File: src/rtl/serial_adder_ctrl.sv
// serial_adder_ctrl: bit-serial unsigned adder sequencing one shared full-adder cell
// over WIDTH cycles with a start/busy/done handshake.
module half_adder (
    input  logic a_i,
    input  logic b_i,
    output logic s_o,
    output logic c_o
);
    assign s_o = a_i ^ b_i;
    assign c_o = a_i & b_i;
endmodule

module serial_adder_ctrl #(
    parameter int WIDTH = 8
) (
    input  logic             clk,
    input  logic             rst_n,
    input  logic             start,
    input  logic [WIDTH-1:0] a,
    input  logic [WIDTH-1:0] b,
    output logic             busy,
    output logic             done,
    output logic [WIDTH-1:0] sum,
    output logic             cout
);
    localparam int CW = $clog2(WIDTH);
    typedef enum logic [1:0] {IDLE, RUN, DONE} state_t;
    state_t           state_q;
    logic [WIDTH-1:0] a_sh_q, b_sh_q, sum_sh_q, sum_sh_d;
    logic [CW-1:0]    cnt_q;
    logic             carry_q, p, g0, s, g1, c, last;
    // Full-adder cell built from two half adders; carry is the OR of both generates.
    half_adder u_ha0 (.a_i(a_sh_q[0]), .b_i(b_sh_q[0]), .s_o(p), .c_o(g0));
    half_adder u_ha1 (.a_i(p), .b_i(carry_q), .s_o(s), .c_o(g1));
    assign c        = g0 | g1;
    assign sum_sh_d = {s, sum_sh_q[WIDTH-1:1]};
    assign last     = cnt_q == CW'(WIDTH - 1);
    always_ff @(posedge clk or negedge rst_n) begin
        if (!rst_n) begin
            state_q  <= IDLE;
            a_sh_q   <= '0;
            b_sh_q   <= '0;
            sum_sh_q <= '0;
            cnt_q    <= '0;
            carry_q  <= 1'b0;
            busy     <= 1'b0;
            done     <= 1'b0;
            sum      <= '0;
            cout     <= 1'b0;
        end else begin
            case (state_q)
                IDLE: if (start) begin
                    state_q  <= RUN;
                    a_sh_q   <= a;
                    b_sh_q   <= b;
                    sum_sh_q <= '0;
                    cnt_q    <= '0;
                    carry_q  <= 1'b0;
                    busy     <= 1'b1;
                end
                RUN: begin
                    a_sh_q   <= a_sh_q >> 1;
                    b_sh_q   <= b_sh_q >> 1;
                    sum_sh_q <= sum_sh_d;
                    carry_q  <= c;
                    cnt_q    <= cnt_q + CW'(1);
                    if (last) begin
                        state_q <= DONE;
                        sum     <= sum_sh_d;
                        cout    <= c;
                        busy    <= 1'b0;
                        done    <= 1'b1;
                    end
                end
                DONE: begin
                    state_q <= IDLE;
                    done    <= 1'b0;
                end
                default: state_q <= IDLE;
            endcase
        end
    end
endmodule

File: config.mk
export PLATFORM = asap7
export DESIGN_NAME = serial_adder_ctrl
export DESIGN_NICKNAME = d
export VERILOG_FILES = /design/src/rtl/serial_adder_ctrl.sv
export SDC_FILE = /design/constraint.sdc
export NUM_CORES = 1
export LEC_CHECK = 0
export BUFFER_PORTS_ARGS = -buffer_cell BUFx4_ASAP7_75t_R
export CAP_MARGIN = 5
export CELL_PAD_IN_SITES_DETAIL_PLACEMENT = 1
export CELL_PAD_IN_SITES_GLOBAL_PLACEMENT = 1
export CORE_MARGIN = 3
export CORE_UTILIZATION = 47
export CORNER = BC
export DETAILED_ROUTE_END_ITERATION = 10
export GPL_TIMING_DRIVEN = 1
export PLACE_DENSITY_LB_ADDON = 0.1
export REMOVE_ABC_BUFFERS = 1
export SYNTH_ARGS = -nofsm -noshare
export SYNTH_HDL_FRONTEND = slang
export SYNTH_SLANG_ARGS = --single-unit
File: constraint.sdc
# times in ps, capacitances in fF
create_clock -name clk -period 210 [get_ports clk]
set_clock_uncertainty 20 [all_clocks]
set_input_delay 0 -clock clk [delete_from_list [all_inputs] [get_ports clk]]
set_output_delay 0 -clock clk [all_outputs]
set_load 2 [all_outputs]
# ---- Word-level counts from Yosys, hierarchy flattened
# Index checks and enable logic that the tools add are counted.
dict set report word_totals {
  reg_bits 41
  wordCells 47
}
dict set report op_classes {
  add_sub_neg 1
  n_eq_ne 5
  muxes 18
  bitwise 5
  reduce_logical 8
}
# cell count
set op_table {}
lappend op_table {{$pmux 8 s2} 3}
lappend op_table {{$mux 8} 3}
lappend op_table {{$reduce_and 2->1} 4}
lappend op_table {{$pmux 1 s2} 3}
lappend op_table {{$pmux 3 s2} 1}
lappend op_table {{$mux 1} 4}
lappend op_table {{$mux 2} 2}
lappend op_table {{$ne 2x2->1 const B} 2}
lappend op_table {{$pmux 2 s2} 1}
lappend op_table {{$reduce_bool 2->1} 2}
lappend op_table {{$add 3x1->3 const B} 1}
lappend op_table {{$eq 3x3->1 const B} 1}
lappend op_table {{$mux 3} 1}
lappend op_table {{$reduce_and 3->1} 1}
lappend op_table {{$and 1x1->1} 2}
lappend op_table {{$eq 2x1->1 const B} 1}
lappend op_table {{$eq 2x2->1 const B} 1}
lappend op_table {{$logic_not 2->1} 1}
lappend op_table {{$xor 1x1->1} 2}
lappend op_table {{$or 1x1->1} 1}

# ---- Depth between registers and ports, before layout
# Gate-level depths: netlist of run 1.
dict set report logic_depth {
  ltp_word 4
  depth_mapped 6
  ltp_nobuf 5
}

# ---- Modules after synthesis
# Synthesis of run 1 repeated with hierarchy kept, for this count alone.
dict set report hier_totals {
  hier_cells 181
  hier_area_um2 28.081
}
# mod instances cells_each area_each_um2 seq_area_each_um2
set modules_own_cells {}
lappend modules_own_cells {serial_adder_ctrl 1 177 27.556 15.163}
lappend modules_own_cells {half_adder 2 2 0.262 0.000}

# ---- Worst setup path before layout of run 1
# OpenSTA, ideal clock, no wires.
dict set report synth_path {
  path_type {reg2reg}
  start {reg state_q[1]}
  end {reg a_sh_q[0]}
  setup_time_ps 15.1
  arrival_time_ps 149.2
  required_ps 174.9
  slack_ps 25.7
  stages_incl_launch_ff 7
  path_buffers 2
  synth_period_minus_slack_ps 184.3
  path_cell_list {DFFASRHQNx1 -> INVx2 -> BUFx6f -> BUFx4f -> OR3x1 -> OA211x2 -> AOI21x1}
}
dict set report synth_between {
  elab_chain_cells 3
  word_cells_on_any_way 6
  cone_classes {2 x eq/ne; 1 x mux; 3 x reduce/logical}
}
# item line
set synth_rtl {}
lappend synth_rtl {{start: declaration} 28} ;# state_t state_q;
lappend synth_rtl {{start signal: assignment} 40} ;# state_q <= IDLE;
lappend synth_rtl {{start signal: assignment} 53} ;# state_q <= RUN;
lappend synth_rtl {{start signal: assignment} 68} ;# state_q <= DONE;
lappend synth_rtl {{$eq 2x1->1 or $logic_not 2->1 (tied branches)} 51} ;# case (state_q)
lappend synth_rtl {{$reduce_bool 2->1 (no source line) or $ne 2x2->1 (tied branches)} --}
lappend synth_rtl {{$reduce_and 2->1 (no source line)} --}
lappend synth_rtl {{end signal: assignment} 62} ;# a_sh_q <= a_sh_q >> 1;
lappend synth_rtl {{end: declaration} 29} ;# logic [WIDTH-1:0] a_sh_q, b_sh_q, sum_sh_q, sum_sh_d;
# Parallel ways exist; a longest one is shown, timed or not.
# A chain may end at the register's enable or synchronous reset.

# ---- Final worst setup path of run 1
dict set report layout_path {
  start {reg state_q[0]}
  end {reg a_sh_q[1]}
}
# The elaborated chain is that of the path after synthesis.

==> results of run 1 <==
## where the power goes
| group | leakage, nW | internal (mW) | switching, mW |
|---|---|---|---|
| registers | 4.64 | 0.488 | 0.108 |
| logic | 12.6 | 0.419 | 0.403 |
| clock network | 0.538 | 0.0733 | 0.0978 |
| total | 17.8 | 0.980 | 0.609 |
## cells in the mapped netlist
cell type,n,area (um^2)
AO22x1,4,0.525
OR3x1,14,1.22
BUFx3,3,0.262
FAx1,1,0.204
BUFx6f,2,0.292
OR4x1,2,0.204
OAI22x1,8,1.17
NAND2x1,12,1.05
INVx2,1,0.0583
DFFASRHQNx1,40,15.2
BUFx12f,1,0.262
OA21x2,12,1.22
INVx8,1,0.146
AOI21x1,14,1.63
TIEHIx1,1,0.0437
AND2x2,3,0.262
AO21x1,4,0.350
BUFx4f,1,0.117
BUFx2,4,0.292
INVx1,33,1.44
AO32x1,1,0.117
OAI21x1,3,0.350
OA211x2,14,1.63
OR2x6,1,0.175
## worst paths after layout
kind | slack, ps | endpoint
worst max register to register | 21 | a_sh_q[1]$_DFFE_PN0P_
worst min-delay path | 4 | b_sh_q[7]$_DFFE_PN0P_
worst max-delay path | 21 | a_sh_q[1]$_DFFE_PN0P_
min in group asynchronous | 9 | sum[0]$_DFFE_PN0P_
max in group asynchronous | 130 | cout$_DFFE_PN0P_
worst min register to register | 20 | sum_sh_q[1]$_DFFE_PN0P_
## cell usage in the layout, fill, tap and decap left out, types with 2 or more instances in the layout
| cell | n |
|---|---|
| OA211x2 | 14 |
| AOI21x1 | 14 |
| BUFx4 | 29 |
| AO22x1 | 4 |
| OAI22x1 | 8 |
| BUFx2 | 62 |
| TIEHIx1 | 40 |
| AO21x1 | 4 |
| DFFASRHQNx1 | 40 |
| OA21x2 | 12 |
| OAI21x1 | 3 |
| OR3x1 | 14 |
| NAND2x1 | 12 |
| AND2x2 | 3 |
| BUFx3 | 8 |
| INVx1 | 33 |
| OR4x1 | 2 |
## layer usage
layer  global-route usage, %  vias up
M7                         0        -
M6                         0        0
M5                      2.05        0
M4                      2.49       29
M3                      10.6      121
M2                      8.85     1246
M1                         -      812
## kinds of logic (layout without fill, tap and decap cells)
| group | Yosys count | after routing |
|---|---|---|
| compound gates | 60 | 60 |
| buf+inv | 46 | 136 |
| flops | 40 | 40 |
| simple gates | 32 | 32 |
| fa+ha+maj | 1 | 1 |
| other cells | 1 | 40 |
## metrics by stage
stage          power [mW]  instances  util [%]  hold WS [ps]  worst slack, ps
2_1_floorplan        1.19        208         -         -36.9            -18.5
3_3_place_gp         1.36        299      60.7         -4.35             32.5
3_5_place_dp         1.37        299      60.7         -4.38             29.7
4_1_cts              1.56        362      69.2          1.04             27.7
5_1_grt              1.65        363      69.3          2.93             17.5
6_report             1.59        363      69.3          4.20             20.8
## state kept, by name, indices dropped and copies added, names as in the netlist
register	flops
cout	1
cnt_q	3
carry_q	1
a_sh_q	8
done	1
state_q	2
b_sh_q	8
sum_sh_q	7
busy	1
sum	8
## layout make-up
type	count	area share (%)
Clock inverter	1	0.188
Inverter	35	4.25
Timing Repair Buffer	93	20.0
Sequential cell	40	39.1
Clock buffer	7	1.73
Tie cell	40	4.52
Multi-Input combinational cell	93	26.1
Tap cell	54	4.06
## timing repair
item | 4_1_cts | 5_1_grt
setup endpoints to repair | 0 | 0
hold buffers | 55 | 1
hold endpoints to repair | 61 | 4
## critical path: cells and delay by family, from the launching register on
| kind | cells | cell delay (ps) |
|---|---|---|
| buffers and inverters | 1 | 16 |
| AO/OA/AOI/OAI | 3 | 82 |
| flip-flops | 1 | 54 |
==> impl_metrics.env, run 1 <==
export IMPL_status="completed"
export IMPL_max_freq_mhz=5280
export IMPL_m4_length_um=81
export IMPL_multi_input_area_um2=10.1
export IMPL_crit_path_top_delay_cell="DFFASRHQNx1"
export IMPL_ys_warn_count=1
export IMPL_hold_path_class="input port to flop"
export IMPL_postCtsSetupBuffers=0
export IMPL_die_area_um2=189
export IMPL_synth_xor_area_share_pct=0
export IMPL_layout_worst_path_cycle_share_pct=90.1
export IMPL_vias=2208
export IMPL_cts_max_level=2
export IMPL_nets=328
export IMPL_grt_pass1_wl_mm=1.20
export IMPL_worstReg2RegStart="state_q[0]$_DFFE_PN0P_"
export IMPL_dr_wl_m3_um=392
export IMPL_cts_resized_gates=0
export IMPL_crit_chain="INVx1 > OA21x2 > OA211x2 > AOI21x1"
export IMPL_crit_start="state_q[0]$_DFFE_PN0P_"
export IMPL_synth_seq_area_share_pct=53.8
export IMPL_end_kind="flop"
export IMPL_final_area_um2=38.7
export IMPL_n_fill_cell=442
export IMPL_rows=27
export IMPL_drive_gt1_share_pct=43.0
export IMPL_grt_ovfl_total=0
export IMPL_synth_area_per_cell_um2=0.157
export IMPL_finalSetupViolCount=0
export IMPL_cts_buffer_depth=2
export IMPL_hold_viol=0
export IMPL_tightest_slew_ps=132
export IMPL_p_leak_nw=17.8
export IMPL_diodes=0
export IMPL_path_clk_slew_ps=29
export IMPL_hold_depth=6
export IMPL_synth_area_um2=28.2
export IMPL_tns_ps=0
export IMPL_regArea_um2=15.2
export IMPL_via_per_inst=6.08
export IMPL_reg2reg_depth=4
export IMPL_syn_to_final_growth_pct=37.4
export IMPL_rsz0062_at_grt="false"
export IMPL_critPathKind="flop to flop"
export IMPL_dr_pass1_iters=4
export IMPL_drv_slew=0
export IMPL_cp_max_fo=17
export IMPL_synth_comb_area_leader="compound AO/OA/AOI/OAI gates"
export IMPL_highest_layer="M5"
export IMPL_die_w_um=13.7
export IMPL_initial_utilization_pct=50.4
export IMPL_post_dp_cell_area_um2=33.9
export IMPL_dp_hpwl_um=406
export IMPL_p_per_area_nw_per_um2=41000
export IMPL_slowest_delay_ps=54
export IMPL_cp_start_kind="flop"
export IMPL_ys_ff_latch=40
export IMPL_synth_cell_types=24
export IMPL_drv_cap=0
export IMPL_finalCriticalPeriod_ps=189
export IMPL_grt_pass1_vias=2224
export IMPL_wl_m2_um=240
export IMPL_avgRoutedWirePerCell_um=2.07
export IMPL_cts_buffers=5
export IMPL_grt_max_degree=41
export IMPL_place_congestion=0.506
export IMPL_io_buffer_count=29
export IMPL_cts_tree="done"
export IMPL_yosys_area_share_simple_pct=10.3
export IMPL_required_ps=217
export IMPL_synth_fa_ha_area_share_pct=0.724
export IMPL_syn_inst=180
export IMPL_cts_root_buffer="BUFx2"
export IMPL_clock_latency_ps=40
export IMPL_synth_compound_area_share_pct=24.8
export IMPL_grt_use_total_pct=4.95
export IMPL_irDropWorstVdd_uv=7490
export IMPL_drtIter0Drc=94
export IMPL_holdCritStartpoint="b[7]"
export IMPL_relSlewSlack_pct=58.7
export IMPL_cp_arrival_ps=196
export IMPL_cts_sinks=40
export IMPL_core_um2=55.9
export IMPL_final_antenna_net_count=0
export IMPL_ios=30
export IMPL_routed_wl_um=752
export IMPL_die_h_um=13.7
export IMPL_drc=0
Note: power is estimated with default switching activity, not from simulation.
==> inputs of run 2 (changes only) <==
- BUFFER_PORTS_ARGS: -buffer_cell BUFx4_ASAP7_75t_R -> -buffer_cell BUFx2_ASAP7_75t_R
- CORE_MARGIN: 3 -> 2.5
- MAX_ROUTING_LAYER: not set -> M5
==> run 2 against run 1 <==
First-iteration DRC count fell by 53%. Count of clock-buffer cells in the layout rose by 1. Core utilization rose by 0.44 points. Critical path depth rose by 1. Flip-flop and latch count did not move. Final cell count rose by 3.3%. Critical path type unchanged. Critical endpoint is now b_sh_q[3]$_DFFE_PN0P_. Largest cell class unchanged. Largest power group unchanged. Highest routed layer unchanged.
==> impl_metrics.env, run 2 (synthesis results as in run 1) <==
export IMPL_cts_max_level=2
export IMPL_nets=340
export IMPL_io_buffer_count=29
export IMPL_rsz0062_at_grt="false"
export IMPL_cts_root_buffer="BUFx2"
export IMPL_drv_slew=0
export IMPL_cts_sinks=40
export IMPL_cp_start_kind="flop"
export IMPL_cp_max_fo=20
export IMPL_die_w_um=12.7
export IMPL_cp_arrival_ps=213
export IMPL_grt_use_total_pct=7.21
export IMPL_total_power_mw=1.67
export IMPL_fin_util_pct=69.7
export IMPL_drtIter0Drc=44
export IMPL_crit_path_top_delay_cell="DFFASRHQNx1"
export IMPL_cts_buffer_depth=2
export IMPL_cts_tree="done"
export IMPL_dr_pass1_iters=4
export IMPL_fin_ws_ps=4.38
export IMPL_wl_m2_um=252
export IMPL_tightest_slew_ps=131
export IMPL_core_um2=55.9
export IMPL_clock_latency_ps=41
export IMPL_initial_utilization_pct=50.4
export IMPL_finalSetupViolCount=0
export IMPL_post_dp_cell_area_um2=32.8
export IMPL_ios=30
export IMPL_vias=2301
export IMPL_hold_viol=0
export IMPL_reg_top3="a_sh_q: 8 flops, b_sh_q: 8 flops, sum: 8 flops"
export IMPL_grt_max_degree=41
export IMPL_layout_worst_path_cycle_share_pct=97.9
export IMPL_rows=27
export IMPL_n_fill_cell=444
export IMPL_cts_buffers=5
export IMPL_cp_num_buf_inv=2
export IMPL_end_kind="flop"
export IMPL_final_cell_mix="BUFx2, DFFASRHQNx1, TIEHIx1"
export IMPL_crit_family="flip-flops"
export IMPL_crit_chain="INVx2 > OR3x1 > OA211x2 > BUFx2 > AOI21x1"
export IMPL_place_congestion=0.538
export IMPL_dr_wl_m3_um=381
export IMPL_die_h_um=12.7
export IMPL_via_per_inst=6.14
export IMPL_routed_wl_um=726
export IMPL_required_ps=217
export IMPL_grt_pass1_wl_mm=1.17
export IMPL_final_antenna_net_count=0
export IMPL_relSlewSlack_pct=59.2
export IMPL_syn_to_final_growth_pct=38.3
export IMPL_m4_length_um=73
export IMPL_postCtsSetupBuffers=0
export IMPL_grt_ovfl_total=0
export IMPL_slowest_delay_ps=60
export IMPL_diodes=0
export IMPL_status="completed"
export IMPL_critPathKind="flop to flop"
export IMPL_drv_cap=0
export IMPL_final_common_cell="BUFx2"
export IMPL_irDropWorstVdd_uv=8320
export IMPL_finalCriticalPeriod_ps=206
export IMPL_tns_ps=0
export IMPL_final_area_um2=39.0
export IMPL_avgRoutedWirePerCell_um=1.94
export IMPL_drc=0
export IMPL_place_ws_ps=19.9
export IMPL_finalNonFillerCells=375
export IMPL_p_per_area_nw_per_um2=42900
export IMPL_whs_ps=1.77
export IMPL_p_leak_nw=17.5
export IMPL_drive_gt1_share_pct=45.2
export IMPL_dp_cells=296
export IMPL_hold_path_class="input port to flop"
export IMPL_max_freq_mhz=4860
export IMPL_grt_pass1_vias=2232
export IMPL_dp_hpwl_um=369
export IMPL_die_area_um2=162
export IMPL_path_clk_slew_ps=27
-- run 2: changes by cell type in the layout (fill, tap and decap cells not counted) --
cell    before  now
BUFx12       1    2
BUFx2       62  105
BUFx3        8    5
BUFx4       29    0
BUFx8        0    1
INVx3        1    0
-- run 2: per-layer routing --
metal / share of wire [%] / global-route usage, % / up-vias
M1: - / - / 836
M2: 35 / 11.1 / 1295
M3: 52 / 12.0 / 148
M4: 10 / 2.27 / 22
M5: 2.5 / 1.31 / 0
M6: 0 / - / 0
M7: 0 / - / -
-- run 2: layout make-up --
| type | instances | area (um^2) | area share, % |
|---|---|---|---|
| Sequential cell | 40 | 15.2 | 38.9 |
| Tap cell | 54 | 1.57 | 4.04 |
| Tie cell | 40 | 1.75 | 4.49 |
| Timing Repair Buffer | 105 | 7.73 | 19.8 |
| Inverter | 35 | 1.65 | 4.23 |
| Multi-Input combinational cell | 93 | 10.1 | 26.0 |
| Clock buffer | 8 | 1.01 | 2.58 |
-- run 2: worst reg2reg max path: cells and delay by family, from the launching register on --
family | cells | stage delay [ps]
AO/OA/AOI/OAI | 2 | 36
buffers and inverters | 2 | 49
flip-flops | 1 | 60
AND/OR/NAND/NOR | 1 | 29
-- run 2: report_power, final --
group          switching, mW  internal, mW  total [mW]
Clock                 0.0967         0.118       0.215
Sequential             0.115         0.488       0.603
Combinational          0.413         0.443       0.856
Total                  0.625          1.05        1.67
-- run 2: repair_timing --
item,in CTS,in global routing
resized for setup,0,0
hold buffers,71,0
endpoints found under the hold margin,68,0
-- run 2: path summary, 6_finish.rpt --
kind / start / endpoint / slack, ps / depth (start not counted)
max: state_q[1]$_DFFE_PN0P_ / b_sh_q[3]$_DFFE_PN0P_ / 4 / 5
min: b[2] / b_sh_q[2]$_DFFE_PN0P_ / 2 / 7
max reg2reg: state_q[1]$_DFFE_PN0P_ / b_sh_q[3]$_DFFE_PN0P_ / 4 / 5
min reg2reg: carry_q$_DFFE_PN0P_ / carry_q$_DFFE_PN0P_ / 19 / 1
max in group asynchronous: rst_n / a_sh_q[6]$_DFFE_PN0P_ / 135 / 5
min in group asynchronous: rst_n / done$_DFFE_PN0P_ / 4 / 5
==> inputs of run 3 (changes only) <==
- SETUP_SLACK_MARGIN: not set -> 20.0
==> run 3 against run 2 <==
Final cell count is 1.1% higher. Power is 2.8% lower. Critical path type unchanged. Sequential share of layout area is 0.45 points lower. Critical endpoint is now a_sh_q[2]$_DFFE_PN0P_. Global-route usage is 0.14 points higher. Wire length is 4.4% higher. Die area stayed put. Worst setup slack better by 18 ps.
==> impl_metrics.env, run 3 (synthesis results as in run 1) <==
export IMPL_p_per_area_nw_per_um2=41300
export IMPL_p_leak_nw=18.1
export IMPL_crit_path_top_delay_cell="DFFASRHQNx1"
export IMPL_tns_ps=0
export IMPL_status="completed"
export IMPL_critPathKind="flop to flop"
export IMPL_diodes=0
export IMPL_end_kind="flop"
export IMPL_irDropWorstVdd_uv=7710
export IMPL_reg_top3="a_sh_q: 8 flops, b_sh_q: 8 flops, sum: 8 flops"
export IMPL_grt_pass1_wl_mm=1.18
export IMPL_hold_depth=7
export IMPL_power_frac_comb_pct=49.7
export IMPL_hold_path_endpoint="b_sh_q[2]$_DFFE_PN0P_"
export IMPL_final_cell_mix="BUFx2, DFFASRHQNx1, TIEHIx1"
export IMPL_avgRoutedWirePerCell_um=2.00
export IMPL_via_per_inst=6.04
export IMPL_grt_use_total_pct=7.35
export IMPL_hold_path_class="input port to flop"
export IMPL_die_h_um=12.7
export IMPL_r2r_slack_ps=22
export IMPL_cp_max_fo=15
export IMPL_holdCritStartpoint="b[2]"
export IMPL_final_common_cell="BUFx2"
export IMPL_drv_cap=0
export IMPL_cts_buffer_depth=2
export IMPL_cts_max_level=2
export IMPL_nets=344
export IMPL_place_congestion=0.538
export IMPL_dr_pass1_iters=4
export IMPL_core_um2=55.9
export IMPL_cts_tree="done"
export IMPL_tightest_slew_ps=132
export IMPL_initial_utilization_pct=50.4
export IMPL_drc=0
export IMPL_rows=27
export IMPL_die_w_um=12.7
export IMPL_cts_root_buffer="BUFx2"
export IMPL_slowest_delay_ps=46
export IMPL_required_ps=217
export IMPL_drive_gt1_share_pct=45.8
export IMPL_cp_arrival_ps=195
export IMPL_routed_wl_um=758
export IMPL_final_antenna_net_count=0
export IMPL_grt_max_degree=41
export IMPL_grt_ovfl_total=0
export IMPL_layout_worst_path_cycle_share_pct=89.4
export IMPL_path_clk_slew_ps=28
export IMPL_ios=30
export IMPL_dp_hpwl_um=369
export IMPL_reg2reg_depth=5
export IMPL_switching_share_pct=37.8
export IMPL_io_buffer_count=29
export IMPL_drv_slew=0
export IMPL_switching_power_mw=0.615
export IMPL_p_clk_share_pct=13.3
export IMPL_intPower_mw=1.01
export IMPL_clock_latency_ps=40
export IMPL_grt_pass1_vias=2224
export IMPL_finalSetupViolCount=0
export IMPL_seq_power_share_pct=37.0
export IMPL_finalCriticalPeriod_ps=188
export IMPL_cts_sinks=40
export IMPL_reg2reg_to="a_sh_q[2]$_DFFE_PN0P_"
export IMPL_relSlewSlack_pct=58.9
export IMPL_cts_buffers=5
export IMPL_crit_chain="BUFx6f > BUFx3 > OA21x2 > OA211x2 > AOI21x1"
export IMPL_rsz0062_at_grt="false"
export IMPL_hold_viol=0
export IMPL_drtIter0Drc=72
export IMPL_worstReg2RegStart="state_q[1]$_DFFE_PN0P_"
export IMPL_syn_to_final_growth_pct=39.9
export IMPL_whs_ps=2.43
export IMPL_total_power_mw=1.63
export IMPL_max_freq_mhz=5330
export IMPL_die_area_um2=162
export IMPL_cp_start_kind="flop"
export IMPL_vias=2290
run 3: cell count changes in the layout (fill, tap and decap cells not counted), sizes merged:
cell / before / now
INV: 35 / 36
BUF: 113 / 116
run 3: worst max path at each step:
stage	end	depth (start not counted)	startpoint	slack, ps
2_1_floorplan	a_sh_q[0]$_DFFE_PN0P_	4	state_q[0]$_DFFE_PN0P_	-18
3_5_place_dp	sum[7]$_DFFE_PN0P_	5	state_q[1]$_DFFE_PN0P_	20
3_3_place_gp	sum[7]$_DFFE_PN0P_	5	state_q[1]$_DFFE_PN0P_	22
6_report	a_sh_q[2]$_DFFE_PN0P_	5	state_q[1]$_DFFE_PN0P_	22
4_1_cts	sum[7]$_DFFE_PN0P_	5	state_q[1]$_DFFE_PN0P_	22
5_1_grt	a_sh_q[0]$_DFFE_PN0P_	4	state_q[0]$_DFFE_PN0P_	19
run 3: cell type report:
type / count / area [um^2]
sequential: 40 / 15.2
tie: 40 / 1.75
timing repair buffer: 108 / 8.11
multi-input combinational: 93 / 10.1
tap: 54 / 1.57
clock buffer: 8 / 1.01
timing repair inverter: 1 / 0.0583
fill: 467 / 16.5
inverter: 35 / 1.66
run 3: power by group through the flow:
stage               sequential, mW  combinational [mW]  clock, mW
floorplan                    0.611               0.575          0
global placement             0.605               0.713          0
detailed placement           0.607               0.717          0
CTS                          0.598               0.755      0.215
global route                 0.609               0.849      0.223
finish                       0.602               0.810      0.217
run 3: what timing repair did:
item / 4_1_cts / 5_1_grt
resized for setup: 1 / 3
endpoints found under the hold margin: 68 / 0
endpoints found under the setup margin: 23 / 24
pin swaps: 0 / 1
setup buffers: 0 / 3
hold buffers: 71 / 0
gates cloned: 0 / 1
run 3: worst max-delay path: cells and delay by family, from the launching register on:
family                 cells  cell delay [ps]
AOI/OAI and AO/OA          3               72
DFF                        1               46
buffers and inverters      2               32
run 3: layer usage:
layer	vias up	track usage [%]	wire length, um
M7	-	-	0
M6	0	-	0
M5	0	1.58	23
M4	24	2.35	90
M3	180	12.1	394
M2	1242	11.3	250
M1	844	-	-
run 3: through the flow:
step	std cells	cell area, um^2	setup slack (ps)	util, %
CTS	375	39.0	21.6	69.8
global placement	296	32.8	21.6	58.7
finish	379	39.4	22.3	70.6
global route	379	39.4	18.6	70.6
detailed placement	296	32.8	19.9	58.7
floorplan	208	28.7	-18.5	-
